## config.mk

```make
export PLATFORM = ihp-sg13g2
export DESIGN_NAME = edge_detect_multi
export DESIGN_NICKNAME = d
export VERILOG_FILES = /design/src/rtl/edge_pkg.sv /design/src/rtl/edge_chan.sv /design/src/rtl/edge_detect_multi.sv
export SDC_FILE = /design/constraint.sdc
export NUM_CORES = 1
export LEC_CHECK = 0
export BUFFER_PORTS_ARGS = -buffer_cell sg13g2_buf_2
export CORE_MARGIN = 20
export CORE_UTILIZATION = 50
export CTS_CLUSTER_SIZE = 7
export DETAILED_ROUTE_END_ITERATION = 10
export HOLD_SLACK_MARGIN = 0.03
export PLACE_DENSITY = 0.75
export SYNTH_ARGS = -nofsm -noshare
export SYNTH_HDL_FRONTEND = slang
export SYNTH_HIERARCHICAL = 1
export SYNTH_SLANG_ARGS = --single-unit
```

## constraint.sdc

```tcl
create_clock -name clk -period 1.1 [get_ports clk]
set_input_delay 0.22 -clock clk [delete_from_list [all_inputs] [get_ports clk]]
set_output_delay 0.22 -clock clk [all_outputs]
set_load 0.01 [all_outputs]
```

## src/rtl/edge_pkg.sv

```systemverilog
// ----------------------------------------------------------------------------
// edge_pkg
//   Shared definitions for the multi-channel edge detector.
//   mode_t encodes which edge direction qualifies an event on a channel:
//     MODE_OFF  (00) never qualifies
//     MODE_RISE (01) rising edges qualify
//     MODE_FALL (10) falling edges qualify
//     MODE_ANY  (11) both directions qualify
// ----------------------------------------------------------------------------
package edge_pkg;

    typedef enum logic [1:0] {
        MODE_OFF  = 2'b00,
        MODE_RISE = 2'b01,
        MODE_FALL = 2'b10,
        MODE_ANY  = 2'b11
    } mode_t;

endpackage

```

## src/rtl/edge_chan.sv

```systemverilog
// ----------------------------------------------------------------------------
// edge_chan
//   One edge-detector channel: synchroniser, optional stability filter,
//   accepted-level register, registered edge pulses, sticky flag and
//   saturating event counter.
//   Optional feature macro: EDGE_FILTER_EN (adds the stability filter).
// Ports
//   clk       in   rising-edge clock
//   rst_n     in   synchronous active-low reset
//   in_lvl    in   asynchronous level input
//   warm_done in   high once the shared warm-up period has elapsed
//   mode      in   event qualification mode (mode_t)
//   evt_clr   in   clears flag and counter (a same-cycle event wins)
//   pos_edge  out  one-cycle pulse on accepted 0->1
//   neg_edge  out  one-cycle pulse on accepted 1->0
//   any_edge  out  pos_edge | neg_edge
//   evt_flag  out  sticky qualified-event flag
//   evt_cnt   out  saturating qualified-event count
// ----------------------------------------------------------------------------
module edge_chan
    import edge_pkg::*;
#(
    parameter int SYNC_STAGES = 2,
    parameter int CNT_W       = 8
`ifdef EDGE_FILTER_EN
    ,
    parameter int FILT_LEN    = 3
`endif
) (
    input  logic             clk,
    input  logic             rst_n,
    input  logic             in_lvl,
    input  logic             warm_done,
    input  mode_t            mode,
    input  logic             evt_clr,
    output logic             pos_edge,
    output logic             neg_edge,
    output logic             any_edge,
    output logic             evt_flag,
    output logic [CNT_W-1:0] evt_cnt
);

    logic [SYNC_STAGES-1:0] sync_q;
    logic                   acc_lvl;
    logic                   lvl_q;
    logic                   rise;
    logic                   fall;
    logic                   qual;

    always_ff @(posedge clk) begin
        if (!rst_n) begin
            sync_q <= '0;
        end else begin
            sync_q <= {sync_q[SYNC_STAGES-2:0], in_lvl};
        end
    end

`ifdef EDGE_FILTER_EN
    localparam int FW = $clog2(FILT_LEN + 1);

    logic          acc_q;
    logic [FW-1:0] stab_q;

    // The accepted level follows the synchronised level only after it has
    // disagreed for FILT_LEN consecutive cycles; any agreement restarts.
    always_ff @(posedge clk) begin
        if (!rst_n) begin
            acc_q  <= 1'b0;
            stab_q <= '0;
        end else if (sync_q[SYNC_STAGES-1] != acc_q) begin
            if (stab_q == FW'(FILT_LEN - 1)) begin
                acc_q  <= sync_q[SYNC_STAGES-1];
                stab_q <= '0;
            end else begin
                stab_q <= stab_q + 1'b1;
            end
        end else begin
            stab_q <= '0;
        end
    end

    assign acc_lvl = acc_q;
`else
    assign acc_lvl = sync_q[SYNC_STAGES-1];
`endif

    // Edges are compared against the previous accepted level; during warm-up
    // the level register still tracks so a level present at reset is absorbed.
    assign rise = warm_done &  acc_lvl & ~lvl_q;
    assign fall = warm_done & ~acc_lvl &  lvl_q;

    always_comb begin
        qual = 1'b0;
        case (mode)
            MODE_RISE: qual = rise;
            MODE_FALL: qual = fall;
            MODE_ANY:  qual = rise | fall;
            default:   qual = 1'b0;
        endcase
    end

    always_ff @(posedge clk) begin
        if (!rst_n) begin
            lvl_q    <= 1'b0;
            pos_edge <= 1'b0;
            neg_edge <= 1'b0;
            any_edge <= 1'b0;
            evt_flag <= 1'b0;
            evt_cnt  <= '0;
        end else begin
            lvl_q    <= acc_lvl;
            pos_edge <= rise;
            neg_edge <= fall;
            any_edge <= rise | fall;

            if (qual) begin
                evt_flag <= 1'b1;
            end else if (evt_clr) begin
                evt_flag <= 1'b0;
            end

            // A clear coinciding with an event restarts the count at one.
            if (evt_clr) begin
                evt_cnt <= CNT_W'(qual);
            end else if (qual && (evt_cnt != '1)) begin
                evt_cnt <= evt_cnt + 1'b1;
            end
        end
    end

endmodule

```

## src/rtl/edge_detect_multi.sv

```systemverilog
// ----------------------------------------------------------------------------
// edge_detect_multi
//   Multi-channel edge detector for asynchronous level inputs. Each channel
//   is an edge_chan instance; this level holds the shared warm-up counter,
//   the port slicing and the registered interrupt.
//   Optional feature macro: EDGE_FILTER_EN (per-channel stability filter,
//   FILT_LEN cycles; FILT_LEN is otherwise ignored).
// Ports
//   clk       in   rising-edge clock
//   rst_n     in   synchronous active-low reset
//   in        in   [CH]        asynchronous level inputs
//   mode      in   [2*CH]      per-channel mode at [2c+1:2c]
//   evt_clr   in   [CH]        per-channel flag/counter clear
//   pos_edge  out  [CH]        rising-edge pulses
//   neg_edge  out  [CH]        falling-edge pulses
//   any_edge  out  [CH]        either-edge pulses
//   evt_flag  out  [CH]        sticky qualified-event flags
//   evt_cnt   out  [CH*CNT_W]  counters, channel c at [c*CNT_W +: CNT_W]
//   irq       out              registered OR of evt_flag
// ----------------------------------------------------------------------------
module edge_detect_multi
    import edge_pkg::*;
#(
    parameter int CH          = 4,
    parameter int SYNC_STAGES = 2,
    parameter int CNT_W       = 8,
    parameter int FILT_LEN    = 3
) (
    input  logic                clk,
    input  logic                rst_n,
    input  logic [CH-1:0]       in,
    input  logic [2*CH-1:0]     mode,
    input  logic [CH-1:0]       evt_clr,
    output logic [CH-1:0]       pos_edge,
    output logic [CH-1:0]       neg_edge,
    output logic [CH-1:0]       any_edge,
    output logic [CH-1:0]       evt_flag,
    output logic [CH*CNT_W-1:0] evt_cnt,
    output logic                irq
);

    if (CH < 1)          begin : g_bad_ch   $error("CH must be >= 1");          end
    if (SYNC_STAGES < 2) begin : g_bad_sync $error("SYNC_STAGES must be >= 2"); end
    if (CNT_W < 1)       begin : g_bad_cnt  $error("CNT_W must be >= 1");       end
    if (FILT_LEN < 1)    begin : g_bad_filt $error("FILT_LEN must be >= 1");    end

    // Edges are suppressed until the synchroniser (and filter) have flushed
    // the post-reset level through to the level register.
`ifdef EDGE_FILTER_EN
    localparam int WARM = SYNC_STAGES + 1 + FILT_LEN;
`else
    localparam int WARM = SYNC_STAGES + 1;
`endif
    localparam int WW = $clog2(WARM + 1);

    logic [WW-1:0] warm_q;
    logic          warm_done;

    assign warm_done = (warm_q == WW'(WARM));

    always_ff @(posedge clk) begin
        if (!rst_n) begin
            warm_q <= '0;
        end else if (!warm_done) begin
            warm_q <= warm_q + 1'b1;
        end
    end

    for (genvar c = 0; c < CH; c++) begin : g_chan
        edge_chan #(
            .SYNC_STAGES (SYNC_STAGES),
            .CNT_W       (CNT_W)
`ifdef EDGE_FILTER_EN
            ,
            .FILT_LEN    (FILT_LEN)
`endif
        ) u_chan (
            .clk       (clk),
            .rst_n     (rst_n),
            .in_lvl    (in[c]),
            .warm_done (warm_done),
            .mode      (mode_t'(mode[2*c +: 2])),
            .evt_clr   (evt_clr[c]),
            .pos_edge  (pos_edge[c]),
            .neg_edge  (neg_edge[c]),
            .any_edge  (any_edge[c]),
            .evt_flag  (evt_flag[c]),
            .evt_cnt   (evt_cnt[c*CNT_W +: CNT_W])
        );
    end

    always_ff @(posedge clk) begin
        if (!rst_n) begin
            irq <= 1'b0;
        end else begin
            irq <= |evt_flag;
        end
    end

endmodule
```

; ---- Yosys cells after proc, flatten, opt, wreduce, memory -nomap -nowiden
; Cells that the tools add are included.
[op_classes]
mux = 20
n_addsub = 5
eq_ne = 17
bitwise = 29
reduce_logical = 17
[op_table]
columns = cell, n
row1 = "8-bit by 1-bit adder with 8-bit output, second input constant", 4
row2 = "8-bit != test, second input constant", 4
row3 = "2-bit == test, second input constant", 9
row4 = 1-bit AND, 16
row5 = 1-bit 2-to-1 mux, 16
row6 = 2-bit nonzero test, 8
row7 = 1-bit one-hot mux with 3 select lines, 4
row8 = 1-bit inverter, 9
row9 = "2-bit by 1-bit == test with 1-bit output, second input constant", 4
row10 = 2-bit OR reduction, 4
row11 = 1-bit logical AND, 4
row12 = 1-bit OR, 4
row13 = 4-bit OR reduction, 1
row14 = "2-bit by 1-bit adder with 2-bit output, second input constant", 1
[word_totals]
out_inout_bits = 49
elab_cells = 122
input_bits = 18
reg_bits = 63

; ---- Depth between registers and ports, before layout
[logic_depth]
depth_word = 8
ltp_mapped = 6
depth_no_buf = 5

; ---- Hierarchy
; Netlist, hierarchy kept.
[by_module_without_submodules]
columns = mod, cells_each, area_per_inst_um2, seq_area_each_um2, instances
row1 = edge_chan, 72, 1310.0, 734.8, 4
row2 = edge_detect_multi, 11, 226.8, 147.0, 1

; ---- Worst setup path before layout
; Ideal clock, no wire load.
[synth_path]
path_type = register to register
startpoint = register warm_q[0]
endpoint = register g_chan[0].u_chan.evt_cnt[5]
path_buffers = 1
t_required_ns = 0.962
path_slack_ns = 0.141
stages_incl_launch_ff = 7
setup_time_ns = 0.138
t_arrival_ns = 0.821
period_less_slack_ns = 0.959
path_cell_list = dfrbpq_1 -> and2_1 -> inv_1 -> a21oi_2 -> buf_8 -> nand3_1 -> a221oi_1
[synth_between]
elab_chain_cells = 6
elab_cells_between_ends = 8
classes_between = eq/ne (1) / mux (1) / bitwise (5) / reduce/logical (1)
[synth_rtl]
columns = element, line
row1 = from (decl), edge_detect_multi.sv:56  ; logic [WW-1:0] warm_q;
row2 = from (signal assigned), edge_detect_multi.sv:65  ; warm_q <= warm_q + 1'b1;
row3 = 2-bit == test (*), edge_detect_multi.sv:59  ; assign warm_done = (warm_q == WW'(WARM));
row4 = named net warm_done, edge_detect_multi.sv:57  ; logic warm_done;
row5 = "1-bit AND, on equally long branches (2 in series)", "edge_chan.sv:89, edge_chan.sv:90"
row6 = 1-bit OR, edge_chan.sv:97  ; MODE_ANY: qual = rise | fall;
row7 = 1-bit one-hot mux with 3 select lines (*), edge_chan.sv:94  ; case (mode)
row8 = 1-bit logical AND (*), edge_chan.sv:125  ; end else if (qual && (evt_cnt != '1)) begin
row9 = to (signal assigned), edge_chan.sv:124  ; evt_cnt <= CNT_W'(qual);
row10 = to (signal assigned), edge_chan.sv:126  ; evt_cnt <= evt_cnt + 1'b1;
row11 = to (decl), edge_chan.sv:40  ; output logic [CNT_W-1:0] evt_cnt
; The timed path passes the listed nets; every way through them passes the cells marked *.
; A chain may end at the register's enable or synchronous reset.

; ---- Worst setup path after layout
[layout_path]
startpoint = register warm_q[1]
endpoint = register g_chan[0].u_chan.evt_cnt[6]
; The elaborated chain is that of the path after synthesis.

==> metrics <==
hpwl dp 7.39 mm; most frequent cells in the layout buf_2, dfrbpq_1, tiehi; Mapped Area 5470 um^2; Crit path largest cell delay 190 ps; Achievable Freq 946 MHz; Hold Crit Class input port to flop; DIE AREA 20900 um^2; Clock Power Share 34.3%; die height 145 um; total wire length 9.65 mm; worst clock skew 3.33 ps; pin count of the biggest net entering global routing 17; drt wl/cell 20.7 um; DR pass1 iterations 5; Mapped Cells 299; Worst Max-Slew Pin Slew 199 ps; failing checks max-fanout violations; pins over their fanout limit 1; number of I/O pins 67; Hold Fails Final Rpt 0; H-tree depth 4; unrepaired setup endpoints after global routing true; WS Path Type flop to flop; Top FF cell, synth dfrbpq_1; status finished with violations; Pwr Density 708 nW/um^2; row cnt 26; Worst-path clk slew 30 ps; die width 145 um; Netlist cell types 21; first-pass GRT wire length 15.2 mm; CP Launch Type flop; Ys Warns 7; Final ANT Viol Nets 0; Vias/cell 5.47; Total GRT Usage 6.40%; CTS root buf buf_4; CTS tree built; Pint 4.28 mW; final core occ 68.9%; crit path max fanout 8; CP Data Arrival Time 1260 ps; vias in the first global route 2478; tap cells 0; WHS Path Cells 3; initial antenna violation count 0; TritonCTS buffer count 17; Final period util 96.1%; maxcap violations 0; FF-to-FF path depth 6; Pleak 232 nW; Area growth, synth to finish 29.0%; Core Region 10200 um^2; slew margin rel. 92.1%; DRC 0; Starting Density 53.4%; vias post-DR 2544; Psw 0.707 mW; Final setup viols 0; Gate power share 2.8%; Skew-Pair Late Insertion Delay 330 ps; DRT iter0 DRCs 157; post-synthesis sequential area ratio 56.5%; crit path capture type flop; #FFs+latches synth 63; crit-path cells and2_2 > inv_1 > a21oi_2 > buf_2 > and2_1 > a221oi_1; slowest CP cell dfrbpq_1; share of layout cells above drive strength 1 20.9%; antenna diode count 0; most common cell after layout, fill and taps aside buf_2; Final #Nets 484; aggregate global routing overflow 0; Slew Limit Fails 0; switch share 14.2%; Hold WS 107 ps; GP Congestion 0.522; I/O Buffers 66; Clock Path Buffers 2; sequential share of power 62.9%; post-layout minimum cycle time 1060 ps; Sink Count 63; worst vdd ir 4.50 mV; required time worst endpoint 1300 ps; Syn Area/Cell 18.3 um^2
## final cells by class
type	count	area, um^2
Multi-Input combinational cell	198	2060
Tie cell	63	457
Inverter	25	138
Clock inverter	1	5.44
Sequential cell	63	3090
Clock buffer	17	392
Timing Repair Buffer	98	914
Fill cell	509	3190
## metal layers
metal	global-route usage (%)	wire, um	up-vias
Metal1	-	-	1405
Metal5	0	0	-
Metal4	0	170	0
Metal2	17.0	5440	1098
Metal3	9.53	4040	41
## final timing paths
check                                                                end  slack (ps)                             startpoint
worst max-delay path            g_chan[0].u_chan/evt_cnt[6]$_SDFFE_PP0P_          40                 warm_q[1]$_SDFFE_PN0N_
worst min-delay path            g_chan[0].u_chan/evt_cnt[0]$_SDFFE_PN0P_         110                                  rst_n
worst max register to register  g_chan[0].u_chan/evt_cnt[6]$_SDFFE_PP0P_          40                 warm_q[1]$_SDFFE_PN0N_
worst min register to register     g_chan[3].u_chan/sync_q[1]$_SDFF_PN0_         260  g_chan[3].u_chan/sync_q[0]$_SDFF_PN0_
## registers in the layout (all words and copies together), names as in the netlist
register,flops
g_chan.u_chan/evt_flag,4
g_chan.u_chan/any_edge,4
g_chan.u_chan/pos_edge,4
g_chan.u_chan/neg_edge,4
g_chan.u_chan/evt_cnt,32
irq,1
g_chan.u_chan/sync_q,8
g_chan.u_chan/lvl_q,4
warm_q,2
## metrics by stage
stage / setup WS (ps) / total power [mW] / instances / area (um^2) / setup TNS [ps]
floorplan: 141 / 3.24 / 357 / 5890 / 0
global placement: 8.74 / 3.29 / 437 / 6520 / 0
detailed placement: -34.7 / 3.29 / 437 / 6520 / -180
CTS: 28.6 / 5.02 / 456 / 6930 / 0
global route: -24.2 / 5.14 / 465 / 7050 / -76.7
finish: 42.5 / 4.99 / 465 / 7050 / 0
## power groups by stage
stage | sequential (mW) | combinational, mW | clock (mW)
5_1_grt | 3.14 | 0.156 | 1.84
6_report | 3.14 | 0.139 | 1.71
2_1_floorplan | 3.17 | 0.0714 | 0
3_3_place_gp | 3.17 | 0.121 | 0
4_1_cts | 3.14 | 0.127 | 1.76
3_5_place_dp | 3.17 | 0.123 | 0
## what timing repair did
item / CTS / global route
cloned: 0 / 0
pin swaps: 0 / 1
hold endpoints to repair: 1 / 3
gates resized for setup: 1 / 6
hold buffers: 1 / 3
setup endpoints to repair: 13 / 13
setup buffers: 0 / 6
## critical path, delay by kind of cell (launching register included)
family                 cells  cell delay (ps)
AOI/OAI and AO/OA          2              230
buffers and inverters      2              220
DFF                        1              190
and+or+nand+nor            2              290
## cells in the mapped netlist, types with 4 or more instances
| cell | number | share of area (%) |
|---|---|---|
| dfrbpq_1 | 63 | 56 |
| a21oi_1 | 32 | 5.3 |
| inv_1 | 25 | 2.5 |
| and2_1 | 22 | 3.7 |
| a221oi_1 | 20 | 5.3 |
| nand3_1 | 20 | 3.3 |
| and4_1 | 16 | 4.2 |
| nor3_1 | 16 | 2.7 |
| nor2b_1 | 13 | 2.2 |
| nand2_1 | 12 | 1.6 |
| nand2b_1 | 9 | 1.5 |
| and3_1 | 8 | 1.9 |
| nand3b_1 | 8 | 1.9 |
| nor2_1 | 8 | 1.1 |
| o21ai_1 | 5 | 0.83 |
| tiehi | 5 | 0.66 |
| a21oi_2 | 4 | 1.1 |
| buf_4 | 4 | 1.1 |
| buf_8 | 4 | 1.7 |
| nand4_1 | 4 | 0.80 |
## cell families after synthesis
kind of cell / count (synthesis) / share of synthesized area, %
buffers and inverters: 33 / 5.28
flip-flops: 63 / 56.5
AND/OR/NAND/NOR: 137 / 25.1
other: 5 / 0.664
AO/OA/AOI/OAI: 61 / 12.5
(Power assumes the default switching activity.)
